[config.mk]
export PLATFORM = asap7
export DESIGN_NAME = imem_loader
export DESIGN_NICKNAME = d
export VERILOG_FILES = /design/src/rtl/imem_loader_pkg.sv /design/src/rtl/imem_loader_byte_packer.sv /design/src/rtl/imem_loader.sv
export SDC_FILE = /design/constraint.sdc
export NUM_CORES = 1
export LEC_CHECK = 0
export ABC_AREA = 0
export BUFFER_PORTS_ARGS = -buffer_cell BUFx2_ASAP7_75t_R
export CAP_MARGIN = 10
export CORE_AREA = 1 1 14.1 14.3
export CORNER = BC
export DETAILED_ROUTE_END_ITERATION = 8
export DIE_AREA = 0 0 15.1 15.3
export GPL_ROUTABILITY_DRIVEN = 0
export PLACE_DENSITY_LB_ADDON = 0.08
export SLEW_MARGIN = 25
export SYNTH_ARGS = -nofsm -noshare
export SYNTH_HDL_FRONTEND = slang
export SYNTH_HIERARCHICAL = 1
export SYNTH_MINIMUM_KEEP_SIZE = 0
export SYNTH_SLANG_ARGS = --single-unit
[constraint.sdc]
# times in ps, capacitances in fF
create_clock -name clk -period 530 [get_ports clk]
set_input_delay 53 -clock clk [delete_from_list [all_inputs] [get_ports clk]]
set_output_delay 53 -clock clk [all_outputs]
set_load 5 [all_outputs]
[src/rtl/imem_loader_pkg.sv]
// Shared types and framing constants for the instruction-memory loader.
// Stream format: 2-byte big-endian word count followed by big-endian 32-bit words.
package imem_loader_pkg;

  typedef enum logic [2:0] {
    IDLE,
    LEN_HI,
    LEN_LO,
    DATA,
    DONE,
    ERR
  } state_t;

  localparam int HDR_BYTES      = 2;
  localparam int BYTES_PER_WORD = 4;

endpackage

[src/rtl/imem_loader_byte_packer.sv]
// 8->32 big-endian packer: word_vld pulses one cycle after the fourth byte shifts in.
// No backpressure of its own; the word stays on word_dat until the next byte shifts.
module byte_packer
  import imem_loader_pkg::*;
(
  input  logic        clk,
  input  logic        rst_n,
  input  logic        clear,
  input  logic        shift,
  input  logic [7:0]  din,
  output logic        word_end,
  output logic        word_vld,
  output logic [31:0] word_dat
);

  localparam int CNT_W = $clog2(BYTES_PER_WORD);

  logic [CNT_W-1:0] cnt;

  // High when the byte currently offered completes a word.
  assign word_end = (cnt == CNT_W'(BYTES_PER_WORD - 1));

  always_ff @(posedge clk or negedge rst_n) begin
    if (!rst_n) begin
      cnt      <= '0;
      word_vld <= 1'b0;
      word_dat <= '0;
    end else begin
      word_vld <= shift && word_end;
      if (clear) begin
        cnt <= '0;
      end else if (shift) begin
        word_dat <= {word_dat[23:0], din};
        cnt      <= cnt + 1'b1;
      end
    end
  end

endmodule

[src/rtl/imem_loader.sv]
// Loads a length-prefixed byte stream into instruction memory while holding the CPU.
// Each word is written one cycle after its last byte; in_ready depends only on state.
module imem_loader
  import imem_loader_pkg::*;
#(
  parameter int MAX_WORDS = 256,
  parameter int ADDR_W    = 32
) (
  input  logic              clk,
  input  logic              rst_n,
  input  logic              start,
  input  logic [7:0]        in_data,
  input  logic              in_valid,
  output logic              in_ready,
  output logic              imem_we,
  output logic [ADDR_W-1:0] imem_addr,
  output logic [31:0]       imem_wdata,
  output logic              cpu_hold,
  output logic              busy,
  output logic              done,
  output logic              error,
  output logic [15:0]       words_loaded
);

  localparam logic [16:0] MAX_N = 17'(MAX_WORDS);

  state_t            state;
  logic [7:0]        len_hi;
  logic [15:0]       len;
  logic [15:0]       rx_words;
  logic [ADDR_W-1:0] addr;
  logic [15:0]       hdr_n;
  logic              xfer;
  logic              data_xfer;
  logic              start_ok;
  logic              word_end;

  assign in_ready  = (state == LEN_HI) || (state == LEN_LO) || (state == DATA);
  assign xfer      = in_valid && in_ready;
  assign data_xfer = xfer && (state == DATA);
  assign start_ok  = start && ((state == IDLE) || (state == DONE) || (state == ERR));
  assign hdr_n     = {len_hi, in_data};
  assign imem_addr = addr;

  byte_packer u_packer (
    .clk      (clk),
    .rst_n    (rst_n),
    .clear    (start_ok),
    .shift    (data_xfer),
    .din      (in_data),
    .word_end (word_end),
    .word_vld (imem_we),
    .word_dat (imem_wdata)
  );

  always_ff @(posedge clk or negedge rst_n) begin
    if (!rst_n) begin
      state        <= IDLE;
      len_hi       <= '0;
      len          <= '0;
      rx_words     <= '0;
      addr         <= '0;
      cpu_hold     <= 1'b1;
      busy         <= 1'b0;
      done         <= 1'b0;
      error        <= 1'b0;
      words_loaded <= '0;
    end else begin
      // Address and count advance as each write retires; a new start overrides below.
      if (imem_we) begin
        addr         <= addr + ADDR_W'(4);
        words_loaded <= words_loaded + 16'd1;
      end
      case (state)
        IDLE, DONE, ERR: begin
          if (start) begin
            state        <= LEN_HI;
            busy         <= 1'b1;
            cpu_hold     <= 1'b1;
            done         <= 1'b0;
            error        <= 1'b0;
            words_loaded <= '0;
            addr         <= '0;
            rx_words     <= '0;
          end
        end
        LEN_HI: begin
          if (xfer) begin
            len_hi <= in_data;
            state  <= LEN_LO;
          end
        end
        LEN_LO: begin
          if (xfer) begin
            len <= hdr_n;
            if (hdr_n == 16'd0) begin
              state    <= DONE;
              busy     <= 1'b0;
              done     <= 1'b1;
              cpu_hold <= 1'b0;
            end else if ({1'b0, hdr_n} > MAX_N) begin
              state <= ERR;
              busy  <= 1'b0;
              error <= 1'b1;
            end else begin
              state <= DATA;
            end
          end
        end
        DATA: begin
          if (data_xfer && word_end) begin
            rx_words <= rx_words + 16'd1;
            // Release the CPU in the same cycle the final word is strobed.
            if (rx_words == len - 16'd1) begin
              state    <= DONE;
              busy     <= 1'b0;
              done     <= 1'b1;
              cpu_hold <= 1'b0;
            end
          end
        end
        default: state <= IDLE;
      endcase
    end
  end

endmodule

==> reports/summary.txt, run 1 <==
Post-synth ARST share -> 1.00
All-layer global routing usage -> 0.101
Cells after Synth -> 705
Switching power -> 0.321 mW
CTS Sinks -> 128
Total power divided by cell area -> 8620 nW/µm²
Sw Share -> 0.312
Critical Path RT -> 575 ps
Final HPWL from detailed placement -> 1.35 mm
Vias in the first global route -> 6470
DR WL M3 -> 914 µm
Initial DRC count -> 186
CTS Hold Bufs -> 1
CP bufs+invs -> 4
Min Clock Period, post-route -> 359 ps
Worst-Margin Slew -> 197 ps
CTS buffer count -> 17
WL M4 -> 195 µm
Num rows -> 48
Leakage -> 62.3 nW
Fin Hold WS -> 9.89 ps
Crit end category -> flop
CP top delay family -> buffers and inverters
Worst clock skew -> 3.75 ps
Initial cell density of the core -> 0.594
First-pass GRT wire length -> 3.05 mm
Final core occ -> 0.704
Fin. Hold Viols -> 0
Largest net degree at the start of global routing -> 63
Antenna diodes -> 0
Via density -> 6.85
Sequential Power Share -> 0.361
Port Buffers -> 95
Ports -> 98
Max VDD drop -> 3600 µV
DRC -> 0
HP Class -> in2reg
Post-CTS Resized -> 0
Seq/Total Area, Yosys -> 0.482
Clock latency at the later pin of the worst-skew pair -> 61 ps
Post-DRT Antenna Nets -> 0
Routed vias -> 7002
Final clock period utilization by the worst path -> 0.676
DRT Pass-1 Iters -> 4
Worst-path maximum fanout -> 62
Primary FF master, synth -> DFFASRHQNx1
P_int -> 0.707 mW
Postcts setup bufs -> 0
Fin area -> 119 µm²
H-Tree Depth -> 4
Slew HR -> 0.383
Setup CP Type -> reg2reg
Die W -> 15.1 µm
Die height -> 15.3 µm
Slowest cell on the critical path -> DFFASRHQNx1
Clk buf depth -> 2
Cell Area, Placed -> 114 µm²
Critical Path, Cell by Cell -> INVx1, AO21x1, OR2x2, BUFx3, INVx2, INVx3, NAND2x2, OA21x2
Comb power frac -> 0.244
Final wirelength -> 1.85 mm
YS warnings -> 33
Pins Over Slew Limit -> 0
Status -> complete, no violations
Slowest stage delay, CP -> 63 ps
Nets -> 928
Register bit count reported by yosys -> 128
Clock slew at reported path FFs -> 11 ps
Core Region -> 169 µm²
Upper clock frequency limit -> 2.79 GHz
Distinct cells, synth -> 45
Fraction of layout cells with a size suffix above 1 -> 0.290
M2 Routed Length -> 691 µm
Die ar. -> 231 µm²
Setup TNS -> 0 ps
Synth Area per Inst -> 0.143 µm²
CTS tree -> built
Clock root cell -> BUFx4
Setup crit start kind -> flop
Global route overflow -> 0
Pwr Total -> 1.03 mW
Crit path DAT -> 404 ps
Unrepaired setup endpoints after global routing -> no
Final number of setup-violating endpoints -> 0
Clock Power Share -> 0.395
Avg WL per Cell -> 1.81 µm
Max Cap Viol -> 0
Synth Cell Area -> 101 µm²
Area Overhead vs Synth -> 18.4%
==> sequential cells by signal, indices dropped and copies added, names as in the netlist <==
register           flops
cpu_hold               1
error                  1
rx_words              16
u_packer/word_vld      1
done                   1
u_packer/cnt           2
u_packer/word_dat     32
busy                   1
len                   16
words_loaded          16
len_hi                 8
state                  3
imem_addr             30
==> cell type report <==
type                            instances  area, µm²
Inverter                              116       5.16
Tap cell                               96       2.80
Clock buffer                           27       5.06
Tie cell                              130       5.69
Fill cell                             883       50.2
Sequential cell                       128       48.5
Timing Repair Buffer                  100       7.83
Clock inverter                          2      0.175
Multi-Input combinational cell        423       43.9
==> logic make-up after synthesis <==
kind of cell	count (synthesis)	synth area share
compound gates	150	0.158
xor+xnor	35	0.0560
buf+inv	151	0.0802
flops	128	0.482
other cells	3	0.00130
simple gates	238	0.223
==> layer usage <==
metal  part of all wire  up-vias  global-route usage
M7                    0        -                   0
M6                    0        0                   0
M5                0.025        0              0.0289
M4                 0.11       62              0.0339
M3                 0.49      429               0.201
M2                 0.37     3877               0.231
M1                    -     2634                   -
==> worst reg2reg max path, stage by stage (launching register included) <==
cell	delay, ps
DFFASRHQNx1	63
INVx1	26
AO21x1	23
OR2x2	17
BUFx3	45
INVx2	37
INVx3	34
NAND2x2	58
OA21x2	38
==> cell usage in the layout (no fill, tap or decap), types with 10 or more instances in the layout <==
master and n:
AND2x2 31, AND3x1 64, AO21x1 48, AOI21x1 20, BUFx10 16, BUFx2 99
DFFASRHQNx1 128, INVx1 113, NAND2x1 35, NOR2x1 10, OA21x2 41, OAI21x1 19
OR2x2 10, OR3x1 34, OR4x1 13, OR5x1 12, TIEHIx1 128, XNOR2x2 27
==> cell usage after synthesis (all sizes together) (2+ instances only) <==
library cell,count,area share
OAI22,2,0.0029
OR3,37,0.033
AOI22,2,0.0029
AO21,54,0.048
OR4,16,0.017
NAND2,36,0.032
TIEHI,2,0.00087
AO32,2,0.0023
DFFASRHQN,128,0.48
AND4,8,0.0081
AOI211,3,0.0052
NOR3,3,0.0048
XOR2,6,0.0096
OA21,41,0.042
NAND3,4,0.0064
BUF,35,0.029
AND3,65,0.057
AND5,4,0.0046
OA211,3,0.0035
OA22,2,0.0029
AOI21,20,0.023
NOR2,10,0.0087
OR5,13,0.015
XNOR2,29,0.046
OR2,10,0.0087
OAI21,19,0.022
INV,116,0.051
AND2,32,0.028
==> worst paths after layout <==
| path | startpoint | cells after the start | slack (ps) | endpoint |
|---|---|---|---|---|
| min | in_data[2] | 2 | 10 | len[2]$_DFFE_PN0P_ |
| min reg2reg | len[15]$_DFFE_PN0P_ | 1 | 43 | len[15]$_DFFE_PN0P_ |
| max reg2reg | state[0]$_DFFE_PN0P_ | 8 | 171 | u_packer/word_dat[11]$_DFFE_PN0P_ |
| max in group asynchronous | rst_n | 4 | 436 | len[15]$_DFFE_PN0P_ |
| min in group asynchronous | rst_n | 2 | 11 | imem_addr[22]$_DFF_PN0_ |
| max | state[0]$_DFFE_PN0P_ | 8 | 171 | u_packer/word_dat[11]$_DFFE_PN0P_ |
==> stage by stage <==
step / setup slack [ps] / std cells
4_1_cts: 175 / 1022
5_1_grt: 158 / 1022
2_1_floorplan: 246 / 832
3_5_place_dp: 178 / 992
6_report: 171 / 1022
3_3_place_gp: 186 / 990
==> power by group through the flow <==
stage	logic [mW]	clock network [mW]	registers [mW]
6_report	0.251	0.406	0.371
5_1_grt	0.261	0.422	0.375
4_1_cts	0.251	0.409	0.371
3_5_place_dp	0.250	0	0.377
3_3_place_gp	0.245	0	0.376
2_1_floorplan	0.210	0	0.363
No activity file was read; power rests on OpenSTA's default activity.
==> run 2, diff against run 1 <==
--- a/config.mk
+++ b/config.mk
@@ -8,10 +8,10 @@
 export ABC_AREA = 0
 export BUFFER_PORTS_ARGS = -buffer_cell BUFx2_ASAP7_75t_R
 export CAP_MARGIN = 10
-export CORE_AREA = 1 1 14.1 14.3
+export CORE_AREA = 1 1 14.9 15.1
 export CORNER = BC
 export DETAILED_ROUTE_END_ITERATION = 8
-export DIE_AREA = 0 0 15.1 15.3
+export DIE_AREA = 0 0 15.9 16.1
 export GPL_ROUTABILITY_DRIVEN = 0
 export PLACE_DENSITY_LB_ADDON = 0.08
 export SLEW_MARGIN = 25
==> constraint.sdc (replaced) <==
# times in ps, capacitances in fF
create_clock -name clk -period 300 [get_ports clk]
set_input_delay 30 -clock clk [delete_from_list [all_inputs] [get_ports clk]]
set_output_delay 30 -clock clk [all_outputs]
set_load 5 [all_outputs]
==> reports/summary.txt, run 2 (same netlist as run 1, synthesis figures left out) <==
Global route overflow -> 0
Largest register FFs -> 32
Ports -> 98
Post-DRT Antenna Nets -> 0
Initial DRC count -> 171
Fin area -> 122 µm²
Setup CP Type -> reg2reg
Slew HR -> 0.643
Sequential Power Share -> 0.343
Fin. Hold Viols -> 0
Slowest stage delay, CP -> 43 ps
First-pass GRT wire length -> 3.17 mm
Sw Share -> 0.319
Initial cell density of the core -> 0.529
Status -> complete, no violations
CTS buffer count -> 17
DRC -> 0
Cell Area, Placed -> 115 µm²
Die W -> 15.9 µm
Comb power frac -> 0.262
Vias in the first global route -> 6613
Antenna diodes -> 0
Final setup margin -> 16.7 ps
FILL cells -> 1064
Inst Count DP -> 1011
P_int -> 1.26 mW
Critical Path, Cell by Cell -> INVx1, INVx4, OR5x2, OR5x1, OR3x1, OR4x2, OAI21x1, AND3x2
Setup TNS -> 0 ps
Die ar. -> 256 µm²
Pre-CTS setup slack -> 21.5 ps
Clock Power Share -> 0.394
Crit end category -> flop
Num rows -> 51
Die height -> 16.1 µm
Unrepaired setup endpoints after global routing -> no
Postcts setup bufs -> 0
Worst-path maximum fanout -> 9
Port Buffers -> 95
Largest Register -> u_packer/word_dat
H-Tree Depth -> 4
Fraction of layout cells with a size suffix above 1 -> 0.316
Leakage -> 64.0 nW
Setup crit start kind -> flop
Most frequent cells in the layout -> DFFASRHQNx1, TIEHIx1, BUFx2
All-layer global routing usage -> 0.0944
Finished Layout Cells -> 1063
CP bufs+invs -> 2
Post-CTS Resized -> 0
Clock slew at reported path FFs -> 12 ps
CTS Sinks -> 128
Final wirelength -> 1.95 mm
Routed vias -> 7111
Crit path DAT -> 328 ps
HP Class -> in2reg
Max Cap Viol -> 0
Final core occ -> 0.639
Area Overhead vs Synth -> 20.9%
Final number of setup-violating endpoints -> 0
Max VDD drop -> 4890 µV
Clock latency at the later pin of the worst-skew pair -> 62 ps
Nets -> 960
Final clock period utilization by the worst path -> 0.944
CP top delay family -> simple AND/OR/NAND/NOR gates
Min Clock Period, post-route -> 283 ps
FF-to-FF setup slack -> 17 ps
Worst clock skew -> 3.68 ps
Clk buf depth -> 2
Core Region -> 190 µm²
Largest net degree at the start of global routing -> 47
Slowest cell on the critical path -> OR4x2
DRT Pass-1 Iters -> 4
Critical Path RT -> 345 ps
Clock root cell -> BUFx4
Multi-input gate area -> 43.9 µm²
Final HPWL from detailed placement -> 1.45 mm
Pins Over Slew Limit -> 0
Total power divided by cell area -> 15200 nW/µm²
Storage cell area -> 48.5 µm²
Switching power -> 0.591 mW
Via density -> 6.69
Worst-Margin Slew -> 114 ps
Avg WL per Cell -> 1.84 µm
Upper clock frequency limit -> 3.53 GHz
CTS tree -> built
## run 2: changes by cell type in the layout (fill, tap and decap cells not counted), sizes merged
cell  delta
BUF     +31
INV      +4
## run 2: layout make-up
| class | count | share of cell area |
|---|---|---|
| Tie cell | 130 | 0.0467 |
| Multi-Input combinational cell | 423 | 0.361 |
| Sequential cell | 128 | 0.399 |
| Timing Repair Buffer | 132 | 0.0817 |
| Inverter | 116 | 0.0424 |
| Clock buffer | 26 | 0.0409 |
| Tap cell | 102 | 0.0244 |
| Clock inverter | 6 | 0.00407 |
## run 2: power groups by stage
stage / Clock (mW) / Sequential [mW] / Combinational [mW]
finish: 0.732 / 0.637 / 0.487
global route: 0.759 / 0.641 / 0.506
CTS: 0.739 / 0.637 / 0.488
detailed placement: 0 / 0.646 / 0.482
global placement: 0 / 0.644 / 0.476
floorplan: 0 / 0.642 / 0.370
## run 2: tightest hold or removal path: cells and delay by family
kind / cells / cell delay, ps
and+or+nand+nor: 1 / 13
AOI/OAI and AO/OA: 1 / 14
buffers and inverters: 2 / 25
## run 2: final timing paths
kind                                                  start                                to  depth (start not counted)
worst max-delay path            u_packer/word_vld$_DFF_PN0_           imem_addr[31]$_DFF_PN0_                          8
min in group asynchronous                             rst_n           rx_words[1]$_DFFE_PN0P_                          4
worst min-delay path                             in_data[2]  u_packer/word_dat[2]$_DFFE_PN0P_                          4
worst max register to register  u_packer/word_vld$_DFF_PN0_           imem_addr[31]$_DFF_PN0_                          8
max in group asynchronous                             rst_n              state[0]$_DFFE_PN0P_                          5
worst min register to register          len[15]$_DFFE_PN0P_               len[15]$_DFFE_PN0P_                          1
## run 2: repair_timing
item / CTS / global route
hold buffers: 20 / 0
setup endpoints to repair: 0 / 0
endpoints found under the hold margin: 64 / 0
## run 2: routing by layer
layer	wire length (µm)	track usage	vias to the layer above
M5	45	0.0258	0
M2	710	0.218	3961
M3	998	0.189	379
M1	-	-	2701
M4	198	0.0322	70
M7	0	0	-
M6	0	0	0
## run 2: stage by stage
| step | hold WS [ps] | power (mW) |
|---|---|---|
| after floorplan | 4.21 | 1.01 |
| after global placement | 42.1 | 1.12 |
| after detailed placement | 42.9 | 1.13 |
| after CTS | 6.19 | 1.86 |
| after global routing | 4.79 | 1.91 |
| final | 8.28 | 1.86 |
==> run 3, diff against run 2 <==
--- a/config.mk
+++ b/config.mk
@@ -13,6 +13,7 @@
 export DETAILED_ROUTE_END_ITERATION = 8
 export DIE_AREA = 0 0 15.9 16.1
 export GPL_ROUTABILITY_DRIVEN = 0
+export MAX_ROUTING_LAYER = M5
 export PLACE_DENSITY_LB_ADDON = 0.08
 export SLEW_MARGIN = 25
 export SYNTH_ARGS = -nofsm -noshare
==> reports/summary.txt, run 3 (same netlist as run 1, synthesis figures left out) <==
Upper clock frequency limit -> 3.49 GHz
Most frequent cells in the layout -> DFFASRHQNx1, TIEHIx1, BUFx2
Die ar. -> 256 µm²
Crit path DAT -> 334 ps
Largest Register -> u_packer/word_dat
Ports -> 98
Final wirelength -> 1.95 mm
H-Tree Depth -> 4
Total power divided by cell area -> 15200 nW/µm²
CTS Sinks -> 128
Area Overhead vs Synth -> 20.8%
Clk buf depth -> 2
Setup TNS -> 0 ps
Finished Layout Cells -> 1063
Routed vias -> 7154
Worst-Margin Slew -> 105 ps
DRT Pass-1 Iters -> 4
Clock root cell -> BUFx4
All-layer global routing usage -> 0.125
Max VDD drop -> 5160 µV
Avg WL per Cell -> 1.83 µm
CP top delay family -> simple AND/OR/NAND/NOR gates
Die W -> 15.9 µm
First-pass GRT wire length -> 3.23 mm
Unrepaired setup endpoints after global routing -> no
Clock slew at reported path FFs -> 12 ps
Via density -> 6.73
CTS buffer count -> 17
Worst clock skew -> 5.73 ps
Crit end category -> flop
Pwr Total -> 1.85 mW
CTS tree -> built
Setup CP Type -> reg2reg
Final clock period utilization by the worst path -> 0.954
Status -> complete, no violations
Fin. Hold Viols -> 0
Fraction of layout cells with a size suffix above 1 -> 0.316
Pins Over Slew Limit -> 0
Min Clock Period, post-route -> 286 ps
Largest net degree at the start of global routing -> 47
HP Class -> in2reg
Slew HR -> 0.672
Final HPWL from detailed placement -> 1.44 mm
Post-DRT Antenna Nets -> 0
Final core occ -> 0.639
Final number of setup-violating endpoints -> 0
Leakage -> 63.9 nW
Global route overflow -> 0
Num rows -> 51
Largest register FFs -> 32
Antenna diodes -> 0
Initial DRC count -> 192
Slowest stage delay, CP -> 61 ps
Critical Path RT -> 348 ps
DRC -> 0
Setup crit start kind -> flop
Initial cell density of the core -> 0.529
Postcts setup bufs -> 0
Die height -> 16.1 µm
Worst-path maximum fanout -> 34
Critical Path, Cell by Cell -> AO21x1, OR2x2, INVx2, INVx3, NAND2x2, OA21x2
Inst Count DP -> 1011
Vias in the first global route -> 6730
Port Buffers -> 95
FF-to-FF setup slack -> 14 ps
Max Cap Viol -> 0
CP bufs+invs -> 2
Core Region -> 190 µm²
Slowest cell on the critical path -> DFFASRHQNx1
Nets -> 960
Clock latency at the later pin of the worst-skew pair -> 63 ps
[run 3: worst min-delay path, cell delays in order]
cell	delay, ps
BUFx2	10
BUFx2	14
AND3x1	12
AO21x2	14
[run 3: final cells by class]
class,count,area (µm²)
Clock buffer,23,4.59
Clock inverter,9,0.816
Fill cell,1008,68.7
Inverter,116,5.16
Multi-Input combinational cell,423,43.9
Sequential cell,128,48.5
Tap cell,102,2.97
Tie cell,130,5.69
Timing Repair Buffer,132,9.94
[run 3: metrics by stage]
step | setup WS, ps | hold slack (ps) | cell area (µm²)
after floorplan | 15.5 | 4.21 | 106
after global placement | 26.8 | 42.1 | 115
after detailed placement | 20.7 | 42.4 | 115
after CTS | 17.5 | 4.19 | 122
after global routing | 5.35 | 5.05 | 122
final | 13.7 | 5.36 | 122
[run 3: repair_timing]
action | CTS | global route
hold endpoints to repair | 64 | 0
gates resized for setup | 0 | 0
hold buffers | 20 | 0
[run 3: power breakdown]
part | internal [mW] | switching (mW) | leakage (nW) | total [mW]
registers | 0.576 | 0.0606 | 14.5 | 0.636
clock network | 0.445 | 0.280 | 4.97 | 0.725
logic | 0.221 | 0.267 | 44.5 | 0.488
total | 1.24 | 0.607 | 63.9 | 1.85
[run 3: worst paths after layout]
kind / depth (start not counted) / to / start
max: 6 / u_packer/word_dat[10]$_DFFE_PN0P_ / state[2]$_DFFE_PN0P_
min: 4 / u_packer/word_dat[2]$_DFFE_PN0P_ / in_data[2]
max reg2reg: 6 / u_packer/word_dat[10]$_DFFE_PN0P_ / state[2]$_DFFE_PN0P_
min reg2reg: 1 / len[15]$_DFFE_PN0P_ / len[15]$_DFFE_PN0P_
max in group asynchronous: 5 / imem_addr[3]$_DFF_PN0_ / rst_n
min in group asynchronous: 4 / rx_words[1]$_DFFE_PN0P_ / rst_n
[run 3: metal layers]
| metal | vias to the layer above | part of all wire | global-route usage | wire length (µm) |
|---|---|---|---|---|
| M1 | 2701 | - | - | - |
| M2 | 4011 | 0.38 | 0.230 | 737 |
| M3 | 383 | 0.49 | 0.185 | 964 |
| M4 | 59 | 0.099 | 0.0310 | 193 |
| M5 | 0 | 0.027 | 0.0263 | 53 |
| M6 | 0 | 0 | - | 0 |
| M7 | - | 0 | - | 0 |
